`src/rtl/has_down_counter_hs_cell.sv`:
```
// One half-subtractor bit: subtracts the incoming borrow from the stored bit.
// Chained LSB-to-MSB to form the decrement path of has_down_counter.
module hs_cell (
  input  logic q_i,
  input  logic b_i,
  output logic d_o,
  output logic b_o
);

  assign d_o = q_i ^ b_i;
  assign b_o = ~q_i & b_i;

endmodule

```
`src/rtl/has_down_counter.sv`:
```
// Loadable N-bit down-counter built from a ripple chain of half-subtractor cells,
// with a captured reload value, optional auto-reload, zero flag and terminal-count pulse.
module has_down_counter #(
  parameter int N = 10
) (
  input  logic         clk,
  input  logic         rst,
  input  logic         Load,
  input  logic [N-1:0] In,
  input  logic         En,
  input  logic         AutoRld,
  output logic [N-1:0] Out,
  output logic         Bout,
  output logic         Zero,
  output logic         Done
);

  logic [N-1:0] out_q, out_d;
  logic [N-1:0] rel_q, rel_d;
  logic         done_q, done_d;
  logic [N:0]   borrow;
  logic [N-1:0] chain;

  assign borrow[0] = En;

  // With En low every borrow is 0, so the chain output equals the current value.
  for (genvar i = 0; i < N; i++) begin : g_cell
    hs_cell u_cell (
      .q_i (out_q[i]),
      .b_i (borrow[i]),
      .d_o (chain[i]),
      .b_o (borrow[i+1])
    );
  end

  assign Bout = borrow[N];
  assign Zero = (out_q == '0);
  assign Out  = out_q;
  assign Done = done_q;

  always_comb begin
    out_d  = chain;
    rel_d  = rel_q;
    done_d = 1'b0;
    if (Load) begin
      out_d = In;
      rel_d = In;
    end else if (Bout) begin
      // Underflow: chain already produced all-ones; auto-reload overrides it.
      if (AutoRld) out_d = rel_q;
    end else if (En) begin
      done_d = (out_q == N'(1));
    end
  end

  always_ff @(posedge clk or posedge rst) begin
    if (rst) begin
      out_q  <= '0;
      rel_q  <= '0;
      done_q <= 1'b0;
    end else begin
      out_q  <= out_d;
      rel_q  <= rel_d;
      done_q <= done_d;
    end
  end

endmodule

```
`config.mk`:
```
export PLATFORM = asap7
export DESIGN_NAME = has_down_counter
export DESIGN_NICKNAME = d
export VERILOG_FILES = /design/src/rtl/has_down_counter_hs_cell.sv /design/src/rtl/has_down_counter.sv
export SDC_FILE = /design/constraint.sdc
export NUM_CORES = 1
export LEC_CHECK = 0
export BUFFER_PORTS_ARGS = -buffer_cell BUFx2_ASAP7_75t_R
export CORE_ASPECT_RATIO = 0.7
export CORE_MARGIN = 2
export CORE_UTILIZATION = 34
export CORNER = BC
export CTS_BUF_LIST = BUFx8_ASAP7_75t_R
export DETAILED_ROUTE_END_ITERATION = 7
export RECOVER_POWER = 100
export SYNTH_ARGS = -nofsm -noshare
export SYNTH_HDL_FRONTEND = slang
export SYNTH_SLANG_ARGS = --single-unit
```
`constraint.sdc`:
```
# times in ps, capacitances in fF
create_clock -name clk -period 180 [get_ports clk]
set_clock_uncertainty 20 [all_clocks]
set_input_delay 36 -clock clk [delete_from_list [all_inputs] [get_ports clk]]
set_output_delay 36 -clock clk [all_outputs]
set_load 5 [all_outputs]
```
==> results summary, run 1 <==
The flow ran to the end, but the final reports show violations. The checks that failed: negative setup slack. The number of fill cells came out at 263. The sequential cell area is 7.96 um2.

TritonCTS built the clock tree. Dividing total power by cell area gives a power density of 19500 nW/um2. The path with the worst hold slack has its endpoint at Out[8]$_DFF_PP0_.

The multi-input gate area in the final layout came out at 8.33 um2. The worst-case clock buffer depth came out at 2. The chip width came out at 12.7 um.

In the finished design, the share of the clock period the worst path needs comes to 1.19. Setup violations remaining at the end of the flow were counted as 15. The first global-routing pass estimated 625 um of wire. 28 I/O pins were placed. The internal power consumption is 353 uW. CTS built an H-tree with a depth of 1. The clock sink count is 21.

The share of cells above drive strength 1 came out at 0.589. The static power due to leakage came out at 0.0146 uW. The core region is 51.3 um2. Across the VDD grid, the largest voltage drop is 7.47 mV.

The die covers 129 um2. The count of unresolved DRC violations after routing came out at 0. The transition time of the tightest slew-check pin came out at 75.2 ps. In the global route stage, M2 resource usage came out at 0.0875. Summing over every cut layer, the via total after detailed routing is 1402. The final-report max-slew violation count is 0. The most congested layer reported by global routing is M2. The number of max-cap violations is 0. The startpoint-to-endpoint class of the critical path is flop to output pin. The first-pass iteration count of the detailed router is 2. The reg2reg setup slack is -25 ps. The part of the Yosys area used for sequential elements came out at 0.439. Setup repair after global routing could not meet its margin everywhere.

STA classifies the critical path endpoint as an output pin. The total number of nets in the final design came out at 223. After clock tree synthesis, the clock-pin slew on the worst setup and hold paths is 13 ps.

Across all setup checks in the final design, the least slack found is -34.5 ps. The global-route M3 utilization came out at 0.0681. The part of the total power dissipated in sequential elements is 0.343. Using the TritonRoute via totals, the vias-per-cell ratio works out to 5.59.

The number of placement rows came out at 22. In this run the critical register-to-register path is launched from Out[3]$_DFF_PP0_. 0 antenna diodes ended up in the layout. The depth of the worst register-to-register path came out at 6. The path class of the tightest hold or removal check is input pin to flop. The clock power share is 0.275.

The die height is 10.1 um. The endpoint identified for the worst register-to-register timing path is Out[7]$_DFF_PP0_. The hold violation total from the final report is 0. Counting tap cells, the placed design contains a total of 226 instances. The iteration-0 DRC count of the detailed router came out at 19. The switching fraction of total power came out at 0.314.

STA classifies the critical path startpoint as a flop. The later-pin clock latency in the skew report is 34 ps. The netlist uses 24 different library cells. The signed area change from the synthesized netlist to the final layout is 45.7%. The number of global-route vias before repair is 1246. The mapped netlist covers 18.1 um2. The final cell count without fillers came out at 251.

The count of mapped cells out of synthesis came out at 131. The beginning of the worst hold path is In[8]. Routability-driven placement finished with a final weighted congestion of 0.528. The biggest fanout along the worst timing path is 2. The maximum clock rate is 4.66 GHz.

Counting the buffers created by CTS gives 3. Detailed placement ended at an HPWL of 303 um. The post-detailed-route count of antenna-violating nets is 0. The number of instances on the worst hold path came out at 4. The total overflow left after global routing is 0. Dividing the detail-routed wire length by the instance count gives 1.58 um. The arrival time reported for the critical path endpoint came out at 159 ps. In the global route stage, M4 resource usage came out at 0.0177. Data on the critical path is required at its endpoint by 124 ps. The worst slew slack as a fraction of its limit came out at 0.765. A synthesized cell averages 0.138 um2. The overall power after layout came out at 515 uW. The sum of routed wire length over all layers came out at 396 um.

The net switching power of the design is 162 uW. The number of flip-flops and latches in the synthesized netlist is 21. The number of buffers inserted by port buffering came out at 27. The maximum number of pins on one net before global-route repair is 22. The post-layout minimum cycle time came out at 215 ps. The clock root buffer is BUFx8.

The starting density of the core is 0.353. The total of warnings raised by yosys is 1. In the global route stage, overall resource usage came out at 0.0373. Of the total power, combinational logic draws 0.381.
## sequential cells by signal, indices dropped and copies added (netlist names)
register and count:
Out 10, Done 1, rel_q 10
## cell type report
type | count | share of cell area
multi-input combinational | 72 | 0.315
sequential | 21 | 0.301
timing repair buffer | 68 | 0.237
tap | 44 | 0.0486
inverter | 21 | 0.0398
tie | 21 | 0.0348
clock buffer | 3 | 0.0199
clock inverter | 1 | 0.00331
## stage by stage
step	instance area, um2	util	setup TNS, ps	worst slack (ps)	hold WS, ps
3_5_place_dp	22.8	0.445	-66.2	-9.62	26.8
6_report	26.4	0.514	-270	-34.5	5.99
3_3_place_gp	22.8	0.445	-44.9	-7.87	26.4
5_1_grt	26.4	0.514	-333	-38.7	5.57
4_1_cts	25.7	0.501	-237	-34.8	1.56
2_1_floorplan	19.0	-	-57.6	-17.4	16.9
## repair_timing
action,CTS,global route
gates resized for setup,28,18
endpoints found under the hold margin,12,1
setup endpoints to repair,19,22
hold buffers,6,1
setup buffers,11,4
pin swaps,3,4
## kinds of logic after synthesis
group	share of synthesized area
AO/OA/AOI/OAI	0.164
XOR/XNOR	0.0628
buffers and inverters	0.123
flip-flops	0.439
other	0.00241
AND/OR/NAND/NOR	0.208
## synthesized netlist by cell type
cell / instances / share of area
AND2x2: 4 / 0.019
AND3x1: 6 / 0.029
AND4x1: 3 / 0.017
AND4x2: 4 / 0.026
AND5x1: 1 / 0.0064
AND5x2: 1 / 0.016
AO21x1: 5 / 0.024
AO221x1: 1 / 0.0080
AO22x1: 1 / 0.0072
AOI21x1: 2 / 0.013
BUFx2: 14 / 0.056
BUFx6f: 2 / 0.016
DFFASRHQNx1: 21 / 0.44
INVx1: 21 / 0.051
NAND2x1: 9 / 0.043
NAND3x1: 2 / 0.018
OA211x2: 5 / 0.032
OA21x2: 13 / 0.073
OAI21x1: 1 / 0.0064
OR2x2: 5 / 0.024
OR3x1: 2 / 0.0097
TIEHIx1: 1 / 0.0024
XNOR2x1: 1 / 0.0097
XNOR2x2: 6 / 0.053
## worst max-delay path: stages, from the launching register on
cell and delay [ps]:
DFFASRHQNx1 46, BUFx3 17, AND3x1 20, AND4x2 27, BUFx6f 14
## worst max-delay path by stage
stage,from,to,cells past startpoint,slack (ps)
6_report,Out[1]$_DFF_PP0_,Zero,4,-35
5_1_grt,Out[1]$_DFF_PP0_,Zero,4,-39
3_5_place_dp,En,Bout,4,-10
3_3_place_gp,En,Bout,4,-8
4_1_cts,Out[4]$_DFF_PP0_,Zero,3,-35
2_1_floorplan,Out[0]$_DFF_PP0_,Out[7]$_DFF_PP0_,6,-17
## layer usage
metal / part of all wire / wire [um]
M2: 0.44 / 174
M3: 0.44 / 174
M4: 0.091 / 36
M5: 0.028 / 11
M6: 0 / 0
M7: 0 / 0
## power by group through the flow
stage | Sequential (uW) | Clock [uW] | Combinational [uW]
global route | 178 | 147 | 204
finish | 177 | 142 | 196
global placement | 179 | 0 | 152
floorplan | 185 | 0 | 110
CTS | 177 | 144 | 185
detailed placement | 180 | 0 | 153
## layout by cell type, fill, tap and decap left out, types with 6 or more instances in the layout
| cell type | Yosys | routed |
|---|---|---|
| DFFASRHQNx1 | 21 | 21 |
| OA21x2 | 13 | 13 |
| TIEHIx1 | 1 | 21 |
| BUFx6f | 2 | 12 |
| NAND2x1 | 9 | 9 |
| INVx2 | 0 | 7 |
| XNOR2x2 | 6 | 6 |
| INVx1 | 21 | 13 |
| BUFx2 | 14 | 27 |
| BUFx3 | 0 | 29 |
Note: power is estimated with default switching activity, not from simulation.
==> inputs of run 2 (changes only) <==
==> constraint.sdc (replaced) <==
# times in ps, capacitances in fF
create_clock -name clk -period 220 [get_ports clk]
set_clock_uncertainty 20 [all_clocks]
set_input_delay 44 -clock clk [delete_from_list [all_inputs] [get_ports clk]]
set_output_delay 44 -clock clk [all_outputs]
set_load 5 [all_outputs]
==> results summary, run 2 (same netlist as run 1, synthesis figures left out) <==
The run finished, with violations left. The checks that failed: negative setup slack. The number of antenna cells inserted came out at 0. For the pin with the worst max-slew slack, the measured transition is 131 ps. The worst setup path is of the flop to output pin kind. The post-detailed-route count of antenna-violating nets came out at 0. The TritonCTS buffer count came out at 3. The routed design has 379 um of wire. The biggest fanout along the worst timing path is 2. With fillers left out, the area of the finished cells amounts to 23.5 um2.

The share of cells above drive strength 1 came out at 0.487. The peak ir drop on the vdd network came out at 5.96 mV. The clock-pin slew reported for the worst setup and hold paths after clock tree synthesis came out at 13 ps.

The number of primary I/O pins came out at 28. The worst-case clock buffer depth came out at 2. In this run, the number of DRC markers left after iteration 0 of detailed routing was 20. On the final layout, the worst hold slack is 2.48 ps. The die is 12.7 um wide. The final critical-path setup slack is -3.09 ps. The die outline area came out at 129 um2. The tree is rooted in a BUFx8. After detailed routing, the average wire length per cell comes to 1.64 um. The total number of vias came out at 1310. The number of global-route vias before repair is 1283. The signed area change from the synthesized netlist to the final layout is 29.8%. TritonCTS built the clock tree.

In the layout the commonest cells are BUFx2, DFFASRHQNx1, TIEHIx1, INVx1. Of the available clock period, the critical path in the final layout requires 1.01. The H-tree depth came out at 1.

The number of max-cap violations is 0. The maximum number of pins on one net before global-route repair is 22. The worst slew slack as a fraction of its limit came out at 0.591. The static power due to leakage is 0.0119 uW.

The starting density of the core came out at 0.353. The total number of nets in the final design came out at 203. The first-pass GRT wire length came out at 615 um.

The worst min-delay path category is input pin to flop. The post-layout minimum cycle time came out at 223 ps. The count of unresolved DRC violations after routing is 0.

The number of buffers inserted by port buffering came out at 27. Detailed placement ended at an HPWL of 298 um. The number of fill cells came out at 286. The placeable core region is 51.3 um2. The arrival time reported for the critical path endpoint came out at 159 ps. The required arrival time at the worst endpoint came out at 156 ps. The library cell used most frequently in the layout, excluding fill and tap cells, is BUFx2. The global route total overflow is 0. The die height is 10.1 um. The average via count per standard cell came out at 5.67. The total global routing track utilization is 0.0366. The sort of element at the end of the critical path is an output pin. The routability-driven placement congestion ratio is 0.550. The final-report max-slew violation count came out at 0. The power density over cell area came out at 16400 nW/um2.

The hold violation total from the final report came out at 0. The number of placement rows came out at 22. The first-pass iteration count of the detailed router is 2. Setup repair after global routing could not meet its margin everywhere. The number of endpoints failing setup at the final stage is 2. The clock reaches the later pin of the worst-skew pair after 35 ps. Clock tree synthesis found a total of 21 sinks. The maximum clock rate came out at 4.48 GHz.

The cell area after placement is 22.1 um2. The startpoint class of the critical path is a flop.
[run 2: power by group]
group	switching [uW]	leakage, uW	total [uW]	internal [uW]
logic	62.0	0.00890	125	63.4
registers	10.4	0.00251	145	135
clock network	50.2	0.000522	115	64.7
total	123	0.0119	386	263
[run 2: layout make-up]
class / count / area (um2) / share of cell area
clock buffer: 3 / 0.525 / 0.0223
multi-input combinational: 72 / 8.06 / 0.343
tap: 44 / 1.28 / 0.0546
tie: 21 / 0.919 / 0.0391
timing repair buffer: 48 / 3.76 / 0.160
sequential: 21 / 7.96 / 0.339
inverter: 21 / 0.919 / 0.0391
clock inverter: 1 / 0.0875 / 0.00372
[run 2: stage by stage]
stage | TNS (ps) | instances | power, uW | setup WS (ps) | utilization
5_1_grt | -11.5 | 231 | 398 | -7.32 | 0.458
6_report | -3.79 | 231 | 386 | -3.09 | 0.458
3_5_place_dp | 0 | 219 | 266 | 10.8 | 0.430
4_1_cts | -3.27 | 231 | 391 | -2.95 | 0.461
3_3_place_gp | 0 | 219 | 265 | 13.2 | 0.430
2_1_floorplan | 0 | 151 | 242 | 20.6 | -
[run 2: repair_timing]
item	CTS	global route
resized for setup	5	0
hold endpoints to repair	0	0
hold buffers	0	0
setup buffers	8	0
pin swaps	4	3
setup endpoints to repair	2	2
[run 2: metal layers]
layer  GRT usage  up-vias  routed length [um]
M7             0        -                   0
M1             -      509                   -
M3        0.0691       51                 168
M2        0.0829      737                 170
M5       0.00619        0                  12
M6             0        0                   0
M4        0.0196       13                  28
[run 2: path summary, 6_finish.rpt]
| kind | cells past startpoint | slack [ps] | start | end |
|---|---|---|---|---|
| setup / recovery | 4 | -3 | Out[3]$_DFF_PP0_ | Bout |
| hold / removal | 2 | 2 | In[0] | Out[0]$_DFF_PP0_ |
| setup reg to reg | 6 | 13 | Out[3]$_DFF_PP0_ | Out[7]$_DFF_PP0_ |
| hold reg to reg | 2 | 27 | rel_q[1]$_DFFE_PP0P_ | rel_q[1]$_DFFE_PP0P_ |
| max in group asynchronous | 2 | 139 | rst | rel_q[0]$_DFFE_PP0P_ |
| min in group asynchronous | 2 | 19 | rst | rel_q[5]$_DFFE_PP0P_ |
[run 2: critical path, cell delays in order (launching register included)]
cell and delay [ps]:
DFFASRHQNx1 43, BUFx3 16, AND5x2 29, AND3x1 19
BUFx3 17
==> inputs of run 3 (changes only) <==
==> constraint.sdc (replaced) <==
# times in ps, capacitances in fF
create_clock -name clk -period 220 [get_ports clk]
set_clock_uncertainty 20 [all_clocks]
set_input_delay 44 -clock clk [delete_from_list [all_inputs] [get_ports clk]]
set_output_delay 44 -clock clk [all_outputs]
set_load 0.5 [all_outputs]
==> results summary, run 3 (same netlist as run 1, synthesis figures left out) <==
After clock tree synthesis, the clock-pin slew on the worst setup and hold paths is 13 ps. Clock latency on the worst-skew pair, taken at its later pin, is 35 ps. For the worst setup path, the data required time is 156 ps. The number of global-route vias before repair came to 1266.

The endpoint with the worst hold slack is Out[4]$_DFF_PP0_. The number of fill cells is 289. The count of nets left with antenna violations once routing finished came out at 0.

Summed over all cells, the static leakage comes to 0.0116 uW. The maximum clock rate came out at 4.56 GHz. Relative to the synthesized area, the layout overhead comes to 27.4%. On the critical path, the stage with the largest delay is an instance of DFFASRHQNx1. From bottom edge to top edge, the die measures 10.1 um.

Detailed placement finished with a half-perimeter wire length of 294 um. The cell class contributing the biggest share of worst-path delay is simple AND/OR/NAND/NOR gates. The TritonCTS clock tree is built.

The count of unresolved DRC violations after routing is 0. At the end of routability-driven placement, the weighted congestion stood at 0.554. For this configuration, the core starts out at a cell density of 0.353. The total of hold buffers inserted after clock tree synthesis is 0.

The worst pin sits at a relative slew slack of 0.586. The number of buffers inserted by port buffering is 27. The worst setup path is launched from a flop. The library cells used most frequently in the layout, excluding fill and tap cells, are BUFx2, DFFASRHQNx1, TIEHIx1, INVx1, OA21x2. The initialized floorplan defines 22 standard-cell rows. The critical path's largest stage delay came out at 46 ps. The number of primary I/O pins came out at 28. The maximum number of pins on one net before global-route repair is 22. The TritonCTS buffer count is 3.

The critical path depth came out at 3. The transition time of the tightest slew-check pin is 132 ps. The tool flagged a number of max-cap violations equal to 0. The overall power after layout came out at 368 uW. Setup repair after global routing could not meet its margin everywhere. STA classifies the critical path endpoint as an output pin.

The clock sink count came out at 21. The peak ir drop on the vdd network came out at 7.21 mV. The iteration-0 DRC count of the detailed router is 25. The sum of routed wire length over all layers is 378 um.

The biggest fanout along the worst timing path came out at 5. The startpoint identified for the worst register-to-register timing path is Out[1]$_DFF_PP0_. Setup violations remaining at the end of the flow were counted as 0. The H-tree depth came out at 1.

The power density over cell area came out at 15900 nW/um2. The repair_antennas step left the layout with diodes totalling 0. The endpoint identified for the worst register-to-register timing path is Out[7]$_DFF_PP0_. The die outline area is 129 um2.

The worst min-delay path category is input pin to flop. Across all register-to-register paths, the minimum setup slack is 6 ps. The hold violation total from the final report is 0. The most common library cell in the layout ignoring fill and taps is BUFx2. The average wire per cell in the routed design is 1.65 um.

The final-report max-slew violation count came to 0. At the end of the flow, the number of nets in the layout was 201. Traced cell by cell, the critical path runs through AND5x2, AND4x2, BUFx3. In the finished design, the share of the clock period the worst path needs comes to 0.997. The setup path with the least slack is of type flop to output pin. The post-layout minimum cycle time is 219 ps. The clock passes through at most 2 buffers.

The global route total overflow is 0. The startpoint identified for the worst hold timing path is In[4]. The share of cells above drive strength 1 came out at 0.476. The depth of the worst register-to-register path came out at 6. The number of instances on the worst hold path is 2. The flow ran to the end, and the final reports show no timing, DRC or antenna violations. The tree is rooted in a BUFx8. The first detailed-routing pass took 2 iterations. Using the TritonRoute via totals, the vias-per-cell ratio works out to 5.64. The placeable core region is 51.3 um2.

The total number of vias came out at 1292. The first-pass GRT wire length came out at 619 um. For this run, the total global-route usage over all layers was measured as 0.0370. The chip width is 12.7 um. The sum of buffers and inverters on the critical path is 1. The total negative slack for setup checks is 0 ps. The arrival time reported for the critical path endpoint came out at 155 ps.
[run 3: changes by cell type in the layout (fill, tap and decap cells not counted)]
cell    change
AND5x1      +1
AND5x2      -1
BUFx2       +1
BUFx3       -2
BUFx6f      -1
[run 3: stage by stage]
stage	util	hold WS, ps	setup WS [ps]	instance area [um2]	cells
floorplan	-	24.9	20.6	19.0	151
finish	0.450	2.21	0.630	23.1	229
detailed placement	0.428	26.9	17.3	22.0	218
global placement	0.428	26.3	19.6	22.0	218
CTS	0.449	1.82	-2.24	23.1	225
global route	0.450	1.71	-4.14	23.1	229
[run 3: timing repair]
item | CTS | global route
endpoints found under the setup margin | 2 | 2
pin swaps | 2 | 2
hold endpoints to repair | 0 | 0
resized for setup | 2 | 1
setup buffers | 3 | 4
[run 3: layer usage]
| layer | vias to the layer above | wire, um | global-route usage |
|---|---|---|---|
| M4 | 13 | 32 | 0.0190 |
| M7 | - | 0 | 0 |
| M1 | 505 | - | - |
| M5 | 0 | 12 | 0.00619 |
| M3 | 71 | 165 | 0.0684 |
| M6 | 0 | 0 | 0 |
| M2 | 703 | 168 | 0.0862 |
[run 3: power breakdown]
part           internal, uW  switching [uW]
Clock                  64.8            50.6
Sequential              135            11.1
Combinational          60.3            46.4
[run 3: worst max path at each step]
stage                     startpoint               end  slack, ps
floorplan           Out[1]$_DFF_PP0_  Out[7]$_DFF_PP0_         21
global placement                  En  Out[7]$_DFF_PP0_         20
detailed placement                En  Out[7]$_DFF_PP0_         17
CTS                 Out[7]$_DFF_PP0_              Zero         -2
global route        Out[4]$_DFF_PP0_              Zero         -4
finish              Out[4]$_DFF_PP0_              Zero        0.6
[run 3: worst reg2reg max path, stage delays in order (launching register included)]
cell	delay [ps]
DFFASRHQNx1	42
BUFx2	15
AND5x1	31
BUFx2	28
NAND3x1	24
OR3x1	24
OA211x2	25
[run 3: cell type report]
type | instances | area (um2) | area share
clock inverters | 1 | 0.0875 | 0.00379
flip-flops and latches | 21 | 7.96 | 0.345
clock buffers | 3 | 0.525 | 0.0227
inverters | 21 | 0.919 | 0.0398
well taps | 44 | 1.28 | 0.0556
multi-input cells | 72 | 7.89 | 0.342
tie cells | 21 | 0.919 | 0.0398
repair buffers | 46 | 3.51 | 0.152
